This design was run with a modified .lib file in place of the original IHP SG13G2 PDK's. Gate delays, capacitances and power were changed (see the excerpt below), so these are not the results of the original IHP SG13G2. The PDK's .lef, .gds and wire RC files are unchanged.

===== config.mk =====
export PLATFORM = ihp-sg13g2
export DESIGN_NAME = addsub_acc
export DESIGN_NICKNAME = d
export VERILOG_FILES = /design/src/rtl/addsub_acc_pkg.sv /design/src/rtl/addsub_core.sv /design/src/rtl/addsub_acc.sv
export SDC_FILE = /design/constraint.sdc
export NUM_CORES = 1
export LEC_CHECK = 0
export BUFFER_PORTS_ARGS = -buffer_cell sg13g2_buf_4
export CORE_MARGIN = 20
export CORE_UTILIZATION = 35
export DETAILED_ROUTE_END_ITERATION = 16
export GPL_ROUTABILITY_DRIVEN = 0
export LIB_FILES = /design/modified/sg13g2_stdcell_typ_1p20V_25C.lib
export SYNTH_ARGS = -nofsm -noshare
export SYNTH_HDL_FRONTEND = slang
export SYNTH_SLANG_ARGS = --single-unit
export TNS_END_PERCENT = 50

===== constraint.sdc =====
create_clock -name clk -period 3.9 [get_ports clk]
set_input_delay 0.195 -clock clk [delete_from_list [all_inputs] [get_ports clk]]
set_output_delay 0.195 -clock clk [all_outputs]
set_load 0.05 [all_outputs]

===== src/rtl/addsub_acc_pkg.sv =====
// Shared constants for the addsub_acc accumulator: command codes, FSM state
// codes and the default datapath width.
package addsub_acc_pkg;

  localparam int ACC_WIDTH = 4;

  localparam logic [1:0] OP_ADD   = 2'b00;
  localparam logic [1:0] OP_SUB   = 2'b01;
  localparam logic [1:0] OP_LOAD  = 2'b10;
  localparam logic [1:0] OP_CLEAR = 2'b11;

  localparam logic [1:0] S_IDLE = 2'd0;
  localparam logic [1:0] S_EXEC = 2'd1;
  localparam logic [1:0] S_DONE = 2'd2;

endpackage


===== src/rtl/addsub_core.sv =====
// Combinational WIDTH-bit ripple adder-subtractor: S = A + (B ^ {M}) + M,
// Cout is the carry out of the top bit.
module addsub_core
  import addsub_acc_pkg::*;
#(
  parameter int WIDTH = ACC_WIDTH
) (
  input  logic [WIDTH-1:0] A,
  input  logic [WIDTH-1:0] B,
  input  logic             M,
  output logic [WIDTH-1:0] S,
  output logic             Cout
);

  logic [WIDTH:0]   c;
  logic [WIDTH-1:0] bx;

  assign bx   = B ^ {WIDTH{M}};
  assign c[0] = M;

  for (genvar i = 0; i < WIDTH; i++) begin : g_bit
    assign S[i]   = A[i] ^ bx[i] ^ c[i];
    assign c[i+1] = (A[i] & bx[i]) | (c[i] & (A[i] ^ bx[i]));
  end

  assign Cout = c[WIDTH];

endmodule


===== src/rtl/addsub_acc.sv =====
// Registered accumulator around addsub_core with valid/ready command and
// result handshakes. Define ACC_SAT_EN to clamp acc on signed overflow.
//
// Handshakes: a transfer happens on a rising edge where valid && ready are
// both high; valid holds until that edge, ready never depends on valid.
module addsub_acc
  import addsub_acc_pkg::*;
#(
  parameter int WIDTH = ACC_WIDTH
) (
  input  logic             clk,
  input  logic             rst,
  input  logic             in_valid,
  output logic             in_ready,
  input  logic [1:0]       op,
  input  logic [WIDTH-1:0] operand,
  output logic             out_valid,
  input  logic             out_ready,
  output logic [WIDTH-1:0] acc,
  output logic             carry,
  output logic             ovf,
  output logic [1:0]       state_dbg
);

  logic [1:0]       state;
  logic [1:0]       op_q;
  logic [WIDTH-1:0] operand_q;
  logic             sub_m;
  logic [WIDTH-1:0] sum;
  logic             cout;
  logic [WIDTH-1:0] bx;
  logic             ovf_calc;
  logic [WIDTH-1:0] arith_res;

  assign sub_m = (op_q == OP_SUB);

  addsub_core #(.WIDTH(WIDTH)) u_core (
    .A    (acc),
    .B    (operand_q),
    .M    (sub_m),
    .S    (sum),
    .Cout (cout)
  );

  assign bx       = operand_q ^ {WIDTH{sub_m}};
  assign ovf_calc = (acc[WIDTH-1] == bx[WIDTH-1]) && (sum[WIDTH-1] != acc[WIDTH-1]);

`ifdef ACC_SAT_EN
  // On overflow the true result has the sign of A, so clamp toward it.
  always_comb begin
    arith_res = sum;
    if (ovf_calc) begin
      arith_res = acc[WIDTH-1] ? {1'b1, {(WIDTH-1){1'b0}}} : {1'b0, {(WIDTH-1){1'b1}}};
    end
  end
`else
  assign arith_res = sum;
`endif

  assign in_ready  = (state == S_IDLE) && !rst;
  assign out_valid = (state == S_DONE);
  assign state_dbg = state;

  always_ff @(posedge clk or posedge rst) begin
    if (rst) begin
      state     <= S_IDLE;
      op_q      <= OP_ADD;
      operand_q <= '0;
      acc       <= '0;
      carry     <= 1'b0;
      ovf       <= 1'b0;
    end else begin
      case (state)
        S_IDLE: begin
          if (in_valid) begin
            op_q      <= op;
            operand_q <= operand;
            state     <= S_EXEC;
          end
        end
        S_EXEC: begin
          case (op_q)
            OP_ADD, OP_SUB: begin
              acc   <= arith_res;
              carry <= cout;
              ovf   <= ovf_calc;
            end
            OP_LOAD: begin
              acc   <= operand_q;
              carry <= 1'b0;
              ovf   <= 1'b0;
            end
            default: begin
              acc   <= '0;
              carry <= 1'b0;
              ovf   <= 1'b0;
            end
          endcase
          state <= S_DONE;
        end
        S_DONE: begin
          if (out_ready) state <= S_IDLE;
        end
        default: state <= S_IDLE;
      endcase
    end
  end

endmodule


===== ihp-sg13g2_excerpts/config.mk =====
# From ihp-sg13g2/config.mk (excerpt)
# A value set with ?= is a default, which the design's own settings replace.
export DONT_USE_CELLS += \
sg13g2_lgcp_1 \
sg13g2_sighold \
sg13g2_slgcp_1 \
sg13g2_dfrbp_2
export IO_PLACER_V ?= Metal2
export IO_PLACER_H ?= Metal3
export CORE_MARGIN ?= 17.5
export PLACE_DENSITY ?= 0.65
export MIN_ROUTING_LAYER    ?= Metal2
export MAX_ROUTING_LAYER    ?= Metal5

===== ihp-sg13g2_excerpts/tech.lef =====
# From ihp-sg13g2/lef/sg13g2_tech.lef (excerpt)
LAYER Metal2
  TYPE ROUTING ;
  DIRECTION VERTICAL ;
  PITCH 0.48 ;
  WIDTH 0.20 ;
END Metal2
LAYER Metal3
  TYPE ROUTING ;
  DIRECTION HORIZONTAL ;
  PITCH 0.42 ;
  WIDTH 0.20 ;
END Metal3
LAYER Metal4
  TYPE ROUTING ;
  DIRECTION VERTICAL ;
  PITCH 0.48 ;
  WIDTH 0.20 ;
END Metal4
LAYER Metal5
  TYPE ROUTING ;
  DIRECTION HORIZONTAL ;
  PITCH 0.42 ;
  WIDTH 0.20 ;
END Metal5
# From ihp-sg13g2/lef/sg13g2_stdcell.lef (excerpt)
SITE CoreSite
  CLASS CORE ;
  SIZE 0.48 BY 3.78 ;
END CoreSite

===== ihp-sg13g2_excerpts/setRC.tcl =====
# From ihp-sg13g2/setRC.tcl (excerpt)
# kohm/um and pF/um, for estimates until the routed wires are extracted.
set_layer_rc -layer Metal2 -resistance 2.53519E-03 -capacitance 1.69121E-04
set_layer_rc -layer Metal3 -resistance 1.54329E-03 -capacitance 1.82832E-04
set_layer_rc -layer Metal4 -resistance 6.31424E-04 -capacitance 1.66454E-04
set_layer_rc -layer Metal5 -resistance 6.84051E-04 -capacitance 8.57431E-05
set_wire_rc -signal -resistance 2.07259E-03 -capacitance 1.73072E-04
set_wire_rc -clock -resistance 2.48603E-03 -capacitance 1.44812E-04

===== ihp-sg13g2_excerpts/modified/cells.lib =====
/* Modified .lib (not the original IHP SG13G2 values) */
/* An excerpt, not the whole library; the values are the modified ones that the flow read. Cells:
   for some kinds of gate, the type with the most instances after synthesis of the first run. It
   also covers part of the worst setup path after synthesis of the first run. Delay tables are given
   for some arcs of that path, cut to the rows and columns near its slews and loads. Where several
   tables fit an arc's edges, the slowest sets its delay; tables that set no delay on this path are
   left out. The other tables are samples, cut to their first index points. Everything else is left
   out. */
/* /design/modified/sg13g2_stdcell_typ_1p20V_25C.lib (modified) */
library (sg13g2_stdcell_typ_1p20V_25C) {
  delay_model : table_lookup;
  capacitive_load_unit (1,pf);
  leakage_power_unit : "1pW";
  time_unit : "1ns";
  voltage_unit : "1V";
  input_threshold_pct_fall : 50;
  input_threshold_pct_rise : 50;
  nom_voltage : 1.2;
  output_threshold_pct_fall : 50;
  output_threshold_pct_rise : 50;
  slew_lower_threshold_pct_fall : 20;
  slew_lower_threshold_pct_rise : 20;
  slew_upper_threshold_pct_fall : 80;
  slew_upper_threshold_pct_rise : 80;
  power_lut_template (POWER_7x7ds1) {
    variable_1 : input_transition_time;
    variable_2 : total_output_net_capacitance;
  }
  lu_table_template (TIMING_DELAY_7x7ds1) {
    variable_1 : input_net_transition;
    variable_2 : total_output_net_capacitance;
  }
  power_lut_template (passive_POWER_7x1ds1) {
    variable_1 : input_transition_time;
  }
  cell (sg13g2_a21oi_1) {
    area : 9.072;
    cell_leakage_power : 46.9356;
    pin (Y) {
      direction : "output";
      function : "!((A1*A2)+B1)";
      timing () {
        related_pin : "A2";
        timing_sense : negative_unate;
        timing_type : combinational;
        cell_fall (TIMING_DELAY_7x7ds1) {
          index_1 ("0.174, 0.3294, 0.6408");
          index_2 ("0.001, 0.0234, 0.039");
          values ( \
            "0.107003, 0.24327, 0.321823", \
            "0.13781, 0.305671, 0.393348", \
            "0.179703, 0.403443, 0.510438" \
          );
        }
      }
    }
    pin (A1) {
      direction : "input";
      capacitance : 0.00265225;
    }
    pin (A2) {
      direction : "input";
      capacitance : 0.00268355;
    }
    pin (B1) {
      direction : "input";
      capacitance : 0.0025329;
    }
  }
  cell (sg13g2_buf_16) {
    area : 45.36;
    pin (X) {
      direction : "output";
      function : "A";
      timing () {
        related_pin : "A";
        timing_sense : positive_unate;
        timing_type : combinational;
        cell_fall (TIMING_DELAY_7x7ds1) {
          index_1 ("0.0966, 0.174, 0.3294");
          index_2 ("0.001, 0.3744");
          values ( \
            "0.146229, 0.245116", \
            "0.182129, 0.283998", \
            "0.234056, 0.342992" \
          );
        }
      }
    }
    pin (A) {
      direction : "input";
      capacitance : 0.0134694;
    }
  }
  cell (sg13g2_buf_4) {
    area : 14.5152;
    cell_leakage_power : 226.027;
    pin (X) {
      direction : "output";
      function : "A";
    }
    pin (A) {
      direction : "input";
      capacitance : 0.0029247;
    }
  }
  cell (sg13g2_dfrbpq_1) {
    area : 48.9888;
    cell_leakage_power : 265.468;
    pin (Q) {
      direction : "output";
      function : "IQ";
      timing () {
        related_pin : "CLK";
        timing_sense : non_unate;
        timing_type : rising_edge;
        cell_fall (TIMING_DELAY_7x7ds1) {
          index_1 ("0.0186, 0.0966");
          index_2 ("0.0234, 0.039, 0.0648");
          values ( \
            "0.238395, 0.277853, 0.342979", \
            "0.281412, 0.321027, 0.386119" \
          );
        }
      }
    }
    pin (CLK) {
      direction : "input";
      capacitance : 0.00279738;
      internal_power () {
        rise_power (passive_POWER_7x1ds1) {
          index_1 ("0.0186, 0.0966, 0.174");
          values ( \
            "0.00972118, 0.00938124, 0.00940447" \
          );
        }
      }
    }
    pin (D) {
      direction : "input";
      capacitance : 0.00143382;
    }
    pin (RESET_B) {
      direction : "input";
      capacitance : 0.00513753;
    }
    ff (IQ,IQN) {
      clear : "RESET_B'";
      clocked_on : "CLK";
      next_state : "D";
    }
  }
  cell (sg13g2_inv_1) {
    area : 5.4432;
    cell_leakage_power : 31.5016;
    pin (Y) {
      direction : "output";
      function : "!(A)";
      timing () {
        related_pin : "A";
        timing_sense : negative_unate;
        timing_type : combinational;
        cell_rise (TIMING_DELAY_7x7ds1) {
          index_1 ("0.0186, 0.0966, 0.174");
          index_2 ("0.001, 0.0234");
          values ( \
            "0.0166574, 0.0687665", \
            "0.0322651, 0.103177", \
            "0.040062, 0.130434" \
          );
        }
      }
    }
    pin (A) {
      direction : "input";
      capacitance : 0.00278143;
    }
  }
  cell (sg13g2_mux2_1) {
    area : 18.144;
    cell_leakage_power : 140.413;
    pin (X) {
      direction : "output";
      function : "(!S*A0)+(S*A1)";
      timing () {
        related_pin : "S";
        timing_sense : positive_unate;
        timing_type : combinational;
        when : "(!A0 * A1)";
        cell_fall (TIMING_DELAY_7x7ds1) {
          index_1 ("0.0186, 0.0966");
          index_2 ("0.001, 0.0234, 0.039");
          values ( \
            "0.121219, 0.194995, 0.235408", \
            "0.155366, 0.229398, 0.270227" \
          );
        }
      }
      internal_power () {
        related_pin : "S";
        rise_power (POWER_7x7ds1) {
          index_1 ("0.0186, 0.0966");
          index_2 ("0.001, 0.0234");
          values ( \
            "0.00707988, 0.00737675", \
            "0.00700864, 0.00729045" \
          );
        }
      }
    }
    pin (A0) {
      direction : "input";
      capacitance : 0.00297519;
    }
    pin (A1) {
      direction : "input";
      capacitance : 0.00308653;
    }
    pin (S) {
      direction : "input";
      capacitance : 0.00540383;
    }
  }
  cell (sg13g2_nand2_1) {
    area : 7.2576;
    cell_leakage_power : 33.3107;
    pin (Y) {
      direction : "output";
      function : "!(A*B)";
    }
    pin (A) {
      direction : "input";
      capacitance : 0.00213559;
    }
    pin (B) {
      direction : "input";
      capacitance : 0.00220381;
    }
  }
  cell (sg13g2_nand3_1) {
    area : 9.072;
    pin (Y) {
      direction : "output";
      function : "!(A*B*C)";
      timing () {
        related_pin : "A";
        timing_sense : negative_unate;
        timing_type : combinational;
        cell_rise (TIMING_DELAY_7x7ds1) {
          index_1 ("0.0186, 0.0966");
          index_2 ("0.001, 0.0234");
          values ( \
            "0.0394526, 0.137656", \
            "0.0759131, 0.203847" \
          );
        }
      }
    }
    pin (A) {
      direction : "input";
      capacitance : 0.00213103;
    }
    pin (B) {
      direction : "input";
      capacitance : 0.00222702;
    }
    pin (C) {
      direction : "input";
      capacitance : 0.00220459;
    }
  }
  cell (sg13g2_nor2_1) {
    area : 7.2576;
    cell_leakage_power : 42.291;
    pin (Y) {
      direction : "output";
      function : "!(A+B)";
    }
    pin (A) {
      direction : "input";
      capacitance : 0.00322312;
    }
    pin (B) {
      direction : "input";
      capacitance : 0.0030942;
    }
  }
  cell (sg13g2_nor4_2) {
    area : 21.7728;
    pin (Y) {
      direction : "output";
      function : "!(A+B+C+D)";
      timing () {
        related_pin : "A";
        timing_sense : negative_unate;
        timing_type : combinational;
        cell_rise (TIMING_DELAY_7x7ds1) {
          index_1 ("0.0186, 0.0966");
          index_2 ("0.001, 0.0468");
          values ( \
            "0.170142, 0.590754", \
            "0.20909, 0.630544" \
          );
        }
      }
    }
    pin (A) {
      direction : "input";
      capacitance : 0.00610441;
    }
    pin (B) {
      direction : "input";
      capacitance : 0.00606019;
    }
    pin (C) {
      direction : "input";
      capacitance : 0.00601238;
    }
    pin (D) {
      direction : "input";
      capacitance : 0.00586601;
    }
  }
  cell (sg13g2_o21ai_1) {
    area : 9.072;
    cell_leakage_power : 55.7216;
    pin (Y) {
      direction : "output";
      function : "!((A1+A2)*B1)";
      timing () {
        related_pin : "A1";
        timing_sense : negative_unate;
        timing_type : combinational;
        cell_rise (TIMING_DELAY_7x7ds1) {
          index_1 ("0.0186, 0.0966, 0.174");
          index_2 ("0.001, 0.0234, 0.039");
          values ( \
            "0.0795414, 0.266116, 0.393871", \
            "0.113464, 0.304678, 0.43277", \
            "0.135522, 0.33768, 0.466241" \
          );
        }
      }
      internal_power () {
        related_pin : "B1";
        rise_power (POWER_7x7ds1) {
          index_1 ("0.0186, 0.0966, 0.174");
          index_2 ("0.001, 0.0234, 0.039");
          values ( \
            "0.00148448, 0.00193465, 0.00192797", \
            "0.00135005, 0.00172776, 0.00176192", \
            "0.00148002, 0.00160096, 0.00172048" \
          );
        }
      }
    }
    pin (A1) {
      direction : "input";
      capacitance : 0.00246123;
    }
    pin (A2) {
      direction : "input";
      capacitance : 0.00243864;
    }
    pin (B1) {
      direction : "input";
      capacitance : 0.00234303;
    }
  }
  cell (sg13g2_or2_1) {
    area : 9.072;
    cell_leakage_power : 64.3412;
    pin (X) {
      direction : "output";
      function : "(A+B)";
    }
    pin (A) {
      direction : "input";
      capacitance : 0.00244406;
    }
    pin (B) {
      direction : "input";
      capacitance : 0.00227415;
    }
  }
  cell (sg13g2_or2_2) {
    area : 10.8864;
    pin (X) {
      direction : "output";
      function : "(A+B)";
      timing () {
        related_pin : "B";
        timing_sense : positive_unate;
        timing_type : combinational;
        cell_fall (TIMING_DELAY_7x7ds1) {
          index_1 ("0.0186, 0.0966, 0.174");
          index_2 ("0.001, 0.0468");
          values ( \
            "0.155349, 0.262185", \
            "0.20204, 0.30921", \
            "0.24006, 0.349154" \
          );
        }
      }
    }
    pin (A) {
      direction : "input";
      capacitance : 0.00243153;
    }
    pin (B) {
      direction : "input";
      capacitance : 0.00226079;
    }
  }
  cell (sg13g2_xnor2_1) {
    area : 14.5152;
    cell_leakage_power : 85.6975;
    pin (Y) {
      direction : "output";
      function : "!(A^B)";
      timing () {
        related_pin : "A";
        timing_sense : non_unate;
        timing_type : combinational;
        cell_rise (TIMING_DELAY_7x7ds1) {
          index_1 ("0.0186, 0.0966");
          index_2 ("0.001, 0.0234");
          values ( \
            "0.0614676, 0.210649", \
            "0.0925897, 0.246999" \
          );
        }
      }
    }
    pin (A) {
      direction : "input";
      capacitance : 0.00466609;
    }
    pin (B) {
      direction : "input";
      capacitance : 0.0042233;
    }
  }
}

# results with the modified .lib
**After elaboration in Yosys (flattened, before gate mapping)**

Index checks and enable logic that the tools add are counted.

- Equal/unequal tests: 8
- Mux-type cells: 6
- Bitwise logic cells: 21
- Reductions and logical operators: 8

Operators by type and width:

| cell | number |
|---|---|
| $and 1x1->1 | 8 |
| $pmux 4 s2 | 1 |
| $xor 1x1->1 | 8 |
| $pmux 2 s3 | 1 |
| $eq 2x1->1 const B | 2 |
| $eq 2x2->1 const B | 2 |
| $logic_not 2->1 | 2 |
| $mux 2 | 2 |
| $or 1x1->1 | 4 |
| $reduce_and 2->1 | 2 |
| $xor 4x4->4 | 1 |
| $logic_and 1x1->1 | 2 |
| $mux 1 | 2 |
| $ne 2x1->1 const B | 1 |
| $ne 2x2->1 const B | 1 |
| $reduce_or 2->1 | 1 |
| $eq 1x1->1 | 1 |
| $logic_not 1->1 | 1 |
| $ne 1x1->1 | 1 |

- Register bits after elaboration: 14
- Output and inout port bits: 10
- Logic and storage cells: 49

**Depth between registers and ports, before layout**

Gate-level depths: netlist of the first run.

- Depth in word-level cells: 13
- Gate-level depth with buffers: 8
- Depth with buffers taken out: 7

**Hierarchy**

Synthesis of the first run repeated with hierarchy kept, for this count alone.

- Cell total of the unflattened synthesis: 108
- Area, all modules: 1828.9 µm²

Modules (own cells, without submodules):

| module | instances | cells an instance | area an instance (µm²) | sequential area each (µm²) |
|---|---|---|---|---|
| addsub_acc | 1 | 59 | 1239.2 | 685.8 |
| addsub_core | 1 | 49 | 589.6 | 0.0 |

**Worst setup path after synthesis of the first run**

Ideal clock, no wire load.

- Path type: reg2reg
- From: register acc[1]
- To: register ovf
- Library setup time: 0.153 ns
- Data arrival time: 1.669 ns
- Path slack: 2.078 ns
- Stages on the path, launching flop included: 9
- Period minus slack after synthesis: 1.822 ns
- Path through: dfrbpq_1 -> buf_16 -> nand3_1 -> o21ai_1 -> nor4_2 -> a21oi_1 -> or2_2 -> mux2_1 -> o21ai_1

- Longest elaborated chain between the ends: 9
- Elaborated cells between the ends (all ways): 10
- Those cells by class: 1 x eq/ne; 1 x mux; 7 x bitwise; 1 x reduce/logical

Ends and longest elaborated chain:

| item | RTL line | RTL |
|---|---|---|
| start, declared | addsub_acc.sv:19 | `output logic [WIDTH-1:0] acc,` |
| start signal, assigned | addsub_acc.sv:84 | `acc <= arith_res;` |
| start signal, assigned | addsub_acc.sv:89 | `acc <= operand_q;` |
| $xor 1x1->1 | addsub_core.sv:23 | `assign c[i+1] = (A[i] & bx[i]) \| (c[i] & (A[i] ^ bx[i]));` |
| $and 1x1->1 | addsub_core.sv:23 |  |
| $or 1x1->1 (*) | addsub_core.sv:23 |  |
| $and 1x1->1 (*) | addsub_core.sv:23 |  |
| $or 1x1->1 (*) | addsub_core.sv:23 |  |
| $xor 1x1->1 (*) | addsub_core.sv:22 | `assign S[i] = A[i] ^ bx[i] ^ c[i];` |
| $ne 1x1->1 (*) | addsub_acc.sv:46 | `assign ovf_calc = (acc[WIDTH-1] == bx[WIDTH-1]) && (sum[WIDTH-1] != acc[WIDTH-1]);` |
| $logic_and 1x1->1 (*) | addsub_acc.sv:46 |  |
| $mux 1 (*) | addsub_acc.sv:82 | `case (op_q)` |
| end signal, assigned | addsub_acc.sv:86 | `ovf <= ovf_calc;` |
| end, declared | addsub_acc.sv:21 | `output logic ovf,` |

Mark *: on every way between the ends. The rest lies on a longest branch, timed or not.
A chain may end at the register's enable or synchronous reset.

**Final worst setup path of the first run**

- From: register acc[0]
- To: register acc[3]

- Longest elaborated chain between the ends: 9
- Elaborated cells between the ends (all ways): 10
- Those cells by class: 1 x mux; 9 x bitwise

Ends and longest elaborated chain:

| item | RTL line |
|---|---|
| $xor 1x1->1 | addsub_core.sv:23 |
| $and 1x1->1 | addsub_core.sv:23 |
| $or 1x1->1 (*) | addsub_core.sv:23 |
| $and 1x1->1 (*) | addsub_core.sv:23 |
| $or 1x1->1 (*) | addsub_core.sv:23 |
| $and 1x1->1 (*) | addsub_core.sv:23 |
| $or 1x1->1 (*) | addsub_core.sv:23 |
| $xor 1x1->1 (*) | addsub_core.sv:22 |
| $pmux 4 s2 (*) | addsub_acc.sv:82 |

Marks and branches as above.

**Cells and area after synthesis of the first run, for the excerpt's cell types**

Cells by type:

| cell type | number | total area (µm²) |
|---|---|---|
| dfrbpq_1 | 14 | 685.8 |
| o21ai_1 | 14 | 127.0 |
| nand2_1 | 13 | 94.3 |
| nor2_1 | 8 | 58.1 |
| inv_1 | 8 | 43.5 |
| mux2_1 | 6 | 108.9 |
| a21oi_1 | 6 | 54.4 |
| nand3_1 | 5 | 45.4 |
| buf_4 | 2 | 29.0 |
| xnor2_1 | 2 | 29.0 |
| or2_1 | 2 | 18.1 |
| buf_16 | 1 | 45.4 |
| nor4_2 | 1 | 21.8 |
| or2_2 | 1 | 10.9 |
| other types (12) | 31 | 366.4 |
| all cells | 114 | 1738.1 |

**Worst setup path after synthesis of the first run, arc by arc**

Ideal clock, no wire load.

- Path type: reg2reg
- Clock arrival at the launching flip-flop: 0.0000 ns

Arcs:

| cell type | arc | transitions | slew at the input (ns) | fanout | output load (pF) | arc delay (ns) |
|---|---|---|---|---|---|---|
| dfrbpq_1 | CLK to Q | rise to fall | 0.0000 | 2 | 0.0632 | 0.3288 |
| buf_16 | A to X | fall to fall | 0.2250 | 9 | 0.0278 | 0.2067 |
| nand3_1 | A to Y | fall to rise | 0.0439 | 2 | 0.0047 | 0.0692 |
| o21ai_1 | B1 to Y | rise to fall | 0.1111 | 1 | 0.0062 | 0.0959 |
| nor4_2 | A to Y | fall to rise | 0.0752 | 6 | 0.0157 | 0.3338 |
| a21oi_1 | A2 to Y | rise to fall | 0.2978 | 2 | 0.0046 | 0.1575 |
| or2_2 | B to X | fall to fall | 0.0952 | 4 | 0.0159 | 0.2361 |
| mux2_1 | S to X | fall to fall | 0.0718 | 1 | 0.0024 | 0.1491 |
| o21ai_1 | A1 to Y | fall to rise | 0.0396 | 1 | 0.0014 | 0.0922 |

- Data arrival time: 1.6693 ns
- Data required time: 3.7475 ns
- Path slack: 2.0782 ns

# results with the modified .lib
==> reports/results.txt, run 1 <==
Initial Util = 0.386
Setup WS pre-CTS = 1.97 ns
clk root buf = buf_4
maximum vdd drop = 1.80 mV
Skew-Pair Late Insertion Delay = 0.27 ns
Final Max Tran Viols = 0
Worst Hold Depth = 3
first drt pass iteration count = 4
Post CTS Setup Buffer Count = 0
n_taps = 0
crit path DAT = 2.11 ns
CTS tree = done
fin area = 1990 sq um
Final min period = 2.00 ns
max-cap violations = 0
endpoint class of the critical path = flop
total gr overflow = 0
clock-pin slew on the worst setup and hold paths = 0.07 ns
first-pass GRT wire length = 5280 microns
unrepaired setup endpoints after global routing = no
dpl cells = 133
GR Util All Layers = 0.0391
RR Startpoint = acc[0]
R2R cell count = 8
hold_buf cts = 0
vias per cell = 6.24
final WL = 3170 microns
Synth warnings = 1
outcome = complete, no violations
Port Buffers = 19
Post-CTS Resized = 0
Req. time, crit path = 4.01 ns
FP Rows = 17
final worst slack = 1.90 ns
Mapped Nets = 124
DIE HEIGHT = 110 microns
R2R Setup Slk = 1.90 ns
measured slew at the worst slew-check pin = 0.382 ns
Die ar. = 12200 sq um
sequential area share after synthesis = 0.395
detailed-placement wirelength estimate = 2560 microns
final hold violation count = 0
Final period util = 0.513
nets = 148
Die W = 110 microns
register bit total from synthesis = 14
Lkg Pwr = 68.9 nW
Max clock buf depth = 2
critical path launch point = acc[0]
Synth Cell Area = 1740 sq um
CTS Buf Count = 3
# setup viols final = 0
crit start category = flop
CORE AREA = 4500 sq um
placed cell area = 1950 sq um
Routed Antenna Nets = 0
Hold Path Class = in2reg
antenna violations before repair = 0
worst reg2reg endpoint = acc[3]
H-tree depth = 1
synth unique cells = 26
fin cells = 136
pwr dens = 370 nW/um^2
max-fanout violation count = 0
Area growth, synth to finish = 14.4%
Synth Area per Inst = 15.2 sq um
Worst Hold Slack = 0.140 ns
vias in the first global route = 890
largest net degree at the start of global routing = 9
drt initial violations = 59
count of clock tree sinks = 14
CP Max Fanout = 8
Clock Skews = 0.00263 ns
maximum clock frequency = 500 MHz
vias = 848
Mapped Cells = 114
setup_tns = 0 ns
I/O pins = 20
worst hold start = operand[1]
Crit Path Category = reg2reg
DRC Markers = 0
fraction of layout cells with a size suffix above 1 = 0.206
Worst slew margin = 0.848
drt wl/cell = 23.3 microns
WHS Endpoint = operand_q[1]
number of antenna diodes = 0
==> placed cells by master, fill, tap and decap left out, drive strengths merged, types with 5 or more instances in the layout <==
master	count
inv	8
mux2	6
nor3	5
nand2	13
a21oi	6
nor2	8
dfrbpq	14
buf	27
o21ai	14
nor2b	6
nand3	5
nand2b	10
==> cell type report <==
cell class                 instances  area [sq um]
inverter                           8          43.5
multi-input combinational         87           904
sequential                        14           686
timing repair buffer              24           312
clock buffer                       3          43.5
fill                             277          2510
==> state kept, by name, indices dropped and copies added (netlist names) <==
register,flops
carry,1
op_q,2
ovf,1
operand_q,4
acc,4
state_dbg,2
==> power by group <==
group | switching [mW] | internal [mW] | total, mW
clock network | 0.0290 | 0.0147 | 0.0438
registers | 0.0442 | 0.252 | 0.296
logic | 0.251 | 0.146 | 0.397
==> worst max-delay path, cell delays in order, from the launching register on <==
cell	delay, ns
dfrbpq_1	0.25
buf_1	0.21
nand3_1	0.15
o21ai_1	0.11
nor4_2	0.41
a21oi_1	0.20
or2_2	0.26
mux4_1	0.13
o21ai_1	0.12
==> through the flow <==
step	power, mW	utilization
floorplan	0.612	-
global placement	0.680	0.432
detailed placement	0.693	0.432
CTS	0.739	0.442
global route	0.795	0.442
finish	0.737	0.442
==> synth_stat cells <==
| cell | count | share of area |
|---|---|---|
| nand2_1 | 13 | 0.054 |
| nand4_1 | 1 | 0.0063 |
| o21ai_1 | 14 | 0.073 |
| buf_8 | 1 | 0.014 |
| nor2_1 | 8 | 0.033 |
| nor4_2 | 1 | 0.013 |
| inv_1 | 8 | 0.025 |
| xnor2_1 | 2 | 0.017 |
| or2_1 | 2 | 0.010 |
| or2_2 | 1 | 0.0063 |
| mux4_1 | 1 | 0.022 |
| nor3_2 | 1 | 0.0094 |
| nor3_1 | 4 | 0.021 |
| buf_1 | 1 | 0.0042 |
| nand2b_1 | 9 | 0.047 |
| buf_16 | 1 | 0.026 |
| nor2b_2 | 2 | 0.015 |
| a221oi_1 | 3 | 0.025 |
| nand2b_2 | 1 | 0.0084 |
| dfrbpq_1 | 14 | 0.39 |
| a21oi_1 | 6 | 0.031 |
| nor2b_1 | 4 | 0.021 |
| mux2_1 | 6 | 0.063 |
| buf_4 | 2 | 0.017 |
| nand3_1 | 5 | 0.026 |
| a22oi_1 | 3 | 0.019 |
==> cell families after synthesis <==
| kind of cell | count (synthesis) | synth area share |
|---|---|---|
| compound gates | 26 | 0.148 |
| xor+xnor | 2 | 0.0167 |
| buf+inv | 13 | 0.0856 |
| flops | 14 | 0.395 |
| mux | 7 | 0.0846 |
| simple gates | 52 | 0.270 |
==> routing by layer <==
metal	up-vias	global-route usage	wire, microns
Metal1	452	-	-
Metal2	374	0.0939	1490
Metal3	22	0.0615	1480
Metal4	0	0.00589	198
Metal5	-	0	0
==> worst max path at each step <==
stage               endpoint  slack [ns]  cells after the start
finish                acc[3]        1.90                      8
global route             ovf        1.68                      8
CTS                      ovf        1.93                      8
detailed placement       ovf        1.97                      8
global placement         ovf        2.08                      8
floorplan                ovf        2.08                      8
No activity file was read; power rests on OpenSTA's default activity.
==> run 2: changes to the inputs <==
Clock period 3.9 ns to 2.03 ns, I/O delays scaled along.
# results with the modified .lib
==> run 2 against run 1 <==
Final cell count rose by 0.74%. Via count shrank 1.1%. Global-route usage down 0.21 points. Critical path depth is the same. Clock skew grew 0.0042 ns. Sequential power increased by 96%. Combinational power rose by 91%. Flip-flop and latch count unchanged. Critical path type unchanged. Utilization is 0.40 points higher. Worst hold slack got worse by 0.090 ns. Die area is the same. Power is 93% higher. Critical endpoint is now ovf.
==> reports/results.txt, run 2 (same netlist as run 1, synthesis figures left out) <==
drt initial violations = 59 (unchanged)
drt wl/cell = 22.1 microns (-4.9%)
sequential power share = 0.408 (+0.006)
endpoint class of the critical path = flop
dpl cells = 133 (unchanged)
n_taps = 0 (unchanged)
CORE AREA = 4500 sq um (unchanged)
most frequent cells in the layout = 22 x buf_4, 14 x o21ai_1, 14 x dfrbpq_1
Comb pwr share = 0.534 (-0.004)
maximum clock frequency = 557 MHz (+11%)
total gr overflow = 0 (unchanged)
Die ar. = 12200 sq um (unchanged)
CTS tree = done
Final period util = 0.884 (+0.371)
fraction of layout cells with a size suffix above 1 = 0.226 (+0.0204)
commonest non-fill, non-tap cell in the layout = buf_4
Clock Skews = 0.00685 ns (+0.00422 ns)
vias in the first global route = 856 (-3.8%)
first-pass GRT wire length = 5130 microns (-2.9%)
Final min period = 1.79 ns (-0.204 ns)
vias per cell = 6.12 (-1.8%)
maximum vdd drop = 6.52 mV (+260%)
clock-pin slew on the worst setup and hold paths = 0.07 ns (about the same)
Max clock buf depth = 2 (unchanged)
number of antenna diodes = 0 (unchanged)
Net Sw Power = 619 uW (+91%)
CTS Buf Count = 3 (unchanged)
first drt pass iteration count = 4 (unchanged)
outcome = complete, no violations
DIE HEIGHT = 110 microns (unchanged)
FP Rows = 17 (unchanged)
crit start category = flop
Switching Share = 0.436 (-0.00371)
Req. time, crit path = 2.15 ns (-1.86 ns)
Top Usage Layer GRT = Metal2
Initial Util = 0.386 (unchanged)
count of clock tree sinks = 14 (unchanged)
Lkg Pwr = 69.1 nW (+0.31%)
Hold Path Class = in2reg
Crit Path Category = reg2reg
Metal3 usage in global routing = 0.0665 (+0.00500)
clock share of power = 0.057 (-0.003)
Die W = 110 microns (unchanged)
Metal4 GRT Util = 0 (-0.00589)
largest net degree at the start of global routing = 9 (unchanged)
I/O pins = 20 (unchanged)
biggest regs = acc: 4 flops, operand_q: 4 flops
Skew-Pair Late Insertion Delay = 0.26 ns (about the same)
max-fanout violation count = 0 (unchanged)
Setup WS pre-CTS = 0.214 ns (-1.76 ns)
vias = 839 (-1.1%)
PnR Total Power = 1.42 mW (+93%)
DRC Markers = 0 (unchanged)
Metal2 GRT Util = 0.0833 (-0.0106)
Area growth, synth to finish = 15.4%
setup_tns = 0 ns (unchanged)
fin cells = 137 (+0.74%)
final worst slack = 0.236 ns (-1.67 ns)
max-cap violations = 0 (unchanged)
H-tree depth = 1 (unchanged)
P_int = 801 uW (+94%)
final WL = 3030 microns (-4.2%)
Final Core Density = 0.446 (+0.00403)
Routed Antenna Nets = 0 (unchanged)
CP Max Fanout = 8 (unchanged)
measured slew at the worst slew-check pin = 0.303 ns (-0.0783 ns)
final hold violation count = 0 (unchanged)
Final Max Tran Viols = 0 (unchanged)
unrepaired setup endpoints after global routing = no
# setup viols final = 0 (unchanged)
Port Buffers = 19 (unchanged)
nets = 149 (+0.68%)
detailed-placement wirelength estimate = 2510 microns (-2.2%)
Worst slew margin = 0.879 (+0.0312)
antenna violations before repair = 0 (unchanged)
GR Util All Layers = 0.0370 (-0.00211)
clk root buf = buf_4
crit path DAT = 1.91 ns (-0.20 ns)
pwr dens = 707 nW/um^2 (+91%)
## run 2: layer usage
| layer | share of wire | vias to the layer above | routed length, microns |
|---|---|---|---|
| Metal3 | 0.50 | 23 | 1530 |
| Metal4 | 0.029 | 0 | 89 |
| Metal5 | 0 | - | 0 |
| Metal2 | 0.47 | 366 | 1420 |
| Metal1 | - | 450 | - |
## run 2: area by class of cell
| type | count | area (sq um) |
|---|---|---|
| fill | 265 | 2500 |
| multi-input combinational | 87 | 913 |
| sequential | 14 | 686 |
| timing repair buffer | 25 | 321 |
| clock buffer | 3 | 43.5 |
| inverter | 8 | 43.5 |
## run 2: repair_timing
item,in CTS,in global routing
endpoints found under the setup margin,0,1
setup buffers,0,1
hold buffers,0,0
resized for setup,0,2
## run 2: path summary, 6_finish.rpt
kind                               from            to  slack (ns)  depth (start not counted)
min                          operand[1]  operand_q[1]        0.05                          3
max                        operand_q[0]           ovf        0.24                          8
min reg2reg                         ovf           ovf        0.35                          2
max in group asynchronous           rst  state_dbg[1]        1.41                          3
min in group asynchronous           rst  operand_q[2]        0.20                          2
max reg2reg                operand_q[0]           ovf        0.24                          8
## run 2: metrics by stage
stage | area, sq um | hold WS (ns)
after floorplan | 1740 | 0.222
after global routing | 2010 | 0.0519
final | 2010 | 0.0502
after CTS | 1990 | 0.0428
after detailed placement | 1950 | 0.323
after global placement | 1950 | 0.322
## run 2: power by group through the flow
stage                     registers (mW)  logic (mW)  clock network (mW)
after floorplan                    0.661       0.515                   0
after global placement             0.582       0.722                   0
after detailed placement           0.589       0.741                   0
after CTS                          0.582       0.742              0.0863
after global routing               0.600       0.846              0.0940
final                              0.580       0.758              0.0811
## run 2: critical path, cell delays in order, from the launching register on
cell	delay (ns)
dfrbpq_1	0.31
nor2b_2	0.24
nor3_2	0.08
nor4_2	0.24
buf_2	0.23
a21oi_2	0.09
or2_2	0.22
mux2_1	0.15
o21ai_1	0.10
==> run 3: changes to the inputs <==
Settings changed: CORE_AREA set to 20 20 83 86, CORE_MARGIN 20 to unset, CORE_UTILIZATION 35 to unset, DIE_AREA set to 0 0 103 106, PLACE_DENSITY set to 0.66.
# results with the modified .lib
==> run 3 against run 2 <==
Final cell count decreased by 0.73%. Largest power group unchanged. Critical path type unchanged. Worst hold slack lost 0.016 ns. Utilization is 7.7 points higher.
==> reports/results.txt, run 3 (same netlist as run 1, synthesis figures left out) <==
outcome = complete, no violations
Post-CTS Resized = 0 (unchanged)
count of clock tree sinks = 14 (unchanged)
GR Util All Layers = 0.0402 (+0.00319)
Worst path slowest cell = nor4_2
drt initial violations = 55 (-6.8%)
crit start category = flop
PnR Total Power = 1.38 mW (-2.5%)
maximum clock frequency = 544 MHz (-2.4%)
Lkg Pwr = 50.3 nW (-27%)
Clock Skews = 0.0161 ns (+0.00929 ns)
final hold violation count = 0 (unchanged)
Worst path top cell family by delay = simple AND/OR/NAND/NOR gates
sequential power share = 0.415 (+0.007)
Worst Hold Slack = 0.0338 ns (-0.0163 ns)
Req. time, crit path = 2.16 ns (about the same)
CTS tree = done
max-cap violations = 0 (unchanged)
Final min period = 1.84 ns (+0.0450 ns)
Setup WS pre-CTS = 0.242 ns (+0.0277 ns)
WHS Endpoint = op_q[1]
dpl cells = 133 (unchanged)
final WL = 3060 microns (+0.99%)
R2R Setup Slk = 0.19 ns (-0.05 ns)
Initial Util = 0.461 (+0.0746)
FP Rows = 16 (-1)
maximum vdd drop = 5.88 mV (-9.8%)
Skew-Pair Late Insertion Delay = 0.27 ns (about the same)
measured slew at the worst slew-check pin = 0.344 ns (+0.0407 ns)
Die ar. = 10900 sq um (-11%)
R2R cell count = 7 (-1)
detailed-placement wirelength estimate = 2500 microns (-0.39%)
Area growth, synth to finish = 13.5%
# setup viols final = 0 (unchanged)
CP Buf/Inv Count = 0 (-1)
clk root buf = buf_2
Switching Share = 0.439 (+0.00306)
number of antenna diodes = 0 (unchanged)
slowest stage delay, CP = 0.38 ns (+0.07 ns)
Max clock buf depth = 2 (unchanged)
I/O pins = 20 (unchanged)
unrepaired setup endpoints after global routing = no
DRC Markers = 0 (unchanged)
Routed Antenna Nets = 0 (unchanged)
antenna violations before repair = 0 (unchanged)
hold_buf cts = 0 (unchanged)
largest net degree at the start of global routing = 9 (unchanged)
worst hold start = op[1]
commonest non-fill, non-tap cell in the layout = buf_4
CORE AREA = 3770 sq um (-16%)
clock-pin slew on the worst setup and hold paths = 0.12 ns (+0.05 ns)
drt wl/cell = 22.5 microns (+1.7%)
fin area = 1970 sq um (-1.7%)
Crit Path Category = reg2reg
Final period util = 0.906 (+0.0222)
Final Core Density = 0.523 (+0.0770)
first drt pass iteration count = 4 (unchanged)
nets = 148 (-0.67%)
Net Sw Power = 608 uW (-1.8%)
final worst slack = 0.191 ns (-0.0450 ns)
Die W = 103 microns (-6.8%)
pwr dens = 702 nW/um^2 (-0.77%)
worst reg2reg endpoint = ovf
vias = 827 (-1.4%)
Worst Hold Depth = 3 (unchanged)
n_taps = 0 (unchanged)
RR Startpoint = op_q[1]
fraction of layout cells with a size suffix above 1 = 0.206 (-0.0204)
biggest regs = acc: 4 flops, operand_q: 4 flops
fin cells = 136 (-0.73%)
Metal4 wire len = 81 microns (-9.0%)
Worst slew margin = 0.863 (-0.0162)
vias in the first global route = 788 (-7.9%)
P_int = 777 uW (-3.0%)
DIE HEIGHT = 106 microns (-4.0%)
Metal2 WL = 1740 microns (+22%)
most frequent cells in the layout = 19 x buf_4, 14 x o21ai_1, 14 x dfrbpq_1
Comb pwr share = 0.535 (about the same)
Final Max Tran Viols = 0 (unchanged)
Port Buffers = 19 (unchanged)
Hold Path Class = in2reg
max-fanout violation count = 0 (unchanged)
clock share of power = 0.049 (-0.008)
H-tree depth = 1 (unchanged)
first-pass GRT wire length = 4870 microns (-5.1%)
CTS Buf Count = 3 (unchanged)
placed cell area = 1950 sq um (unchanged)
crit path DAT = 1.97 ns (+0.06 ns)
worst path cell trace = nand2b_2, o21ai_1, nor4_2, a21oi_1, or2_2, mux2_1, o21ai_1
endpoint class of the critical path = flop
setup_tns = 0 ns (unchanged)
CP Max Fanout = 6 (-2)
total gr overflow = 0 (unchanged)
Post CTS Setup Buffer Count = 0 (unchanged)
Metal3 Routed Length = 1250 microns (-18%)
vias per cell = 6.08 (-0.71%)
most numerous cell on the critical path = o21ai_1
[run 3: cell count changes in the layout (fill, tap and decap cells not counted), sizes merged]
cell / before / now
buf: 28 / 27
[run 3: tightest hold or removal path: stages]
cell and delay, ns:
buf_4 0.08, nand2_1 0.05, o21ai_1 0.05
[run 3: worst max path at each step]
| stage | from | end | slack [ns] | cells past startpoint |
|---|---|---|---|---|
| global placement | operand_q[0] | ovf | 0.29 | 7 |
| floorplan | acc[1] | ovf | 0.21 | 8 |
| global route | op_q[1] | acc[3] | 0.05 | 7 |
| finish | op_q[1] | ovf | 0.19 | 7 |
| CTS | op_q[1] | ovf | 0.22 | 7 |
| detailed placement | operand_q[0] | acc[3] | 0.24 | 7 |
[run 3: per-layer routing]
layer,vias up,share of wire,global-route usage
Metal4,0,0.026,0
Metal2,361,0.57,0.110
Metal1,451,-,-
Metal5,-,0,0
Metal3,15,0.41,0.0586
[run 3: power groups by stage]
stage / Combinational, mW / Sequential, mW / Clock [mW]
after global routing: 0.819 / 0.593 / 0.0804
final: 0.741 / 0.575 / 0.0684
after global placement: 0.729 / 0.582 / 0
after detailed placement: 0.746 / 0.585 / 0
after CTS: 0.748 / 0.575 / 0.0700
after floorplan: 0.515 / 0.661 / 0
[run 3: layout make-up]
type | count | area, sq um
inverters | 8 | 43.5
repair buffers | 24 | 312
clock buffers | 3 | 27.2
flip-flops and latches | 14 | 686
fillers | 233 | 1800
multi-input cells | 87 | 904
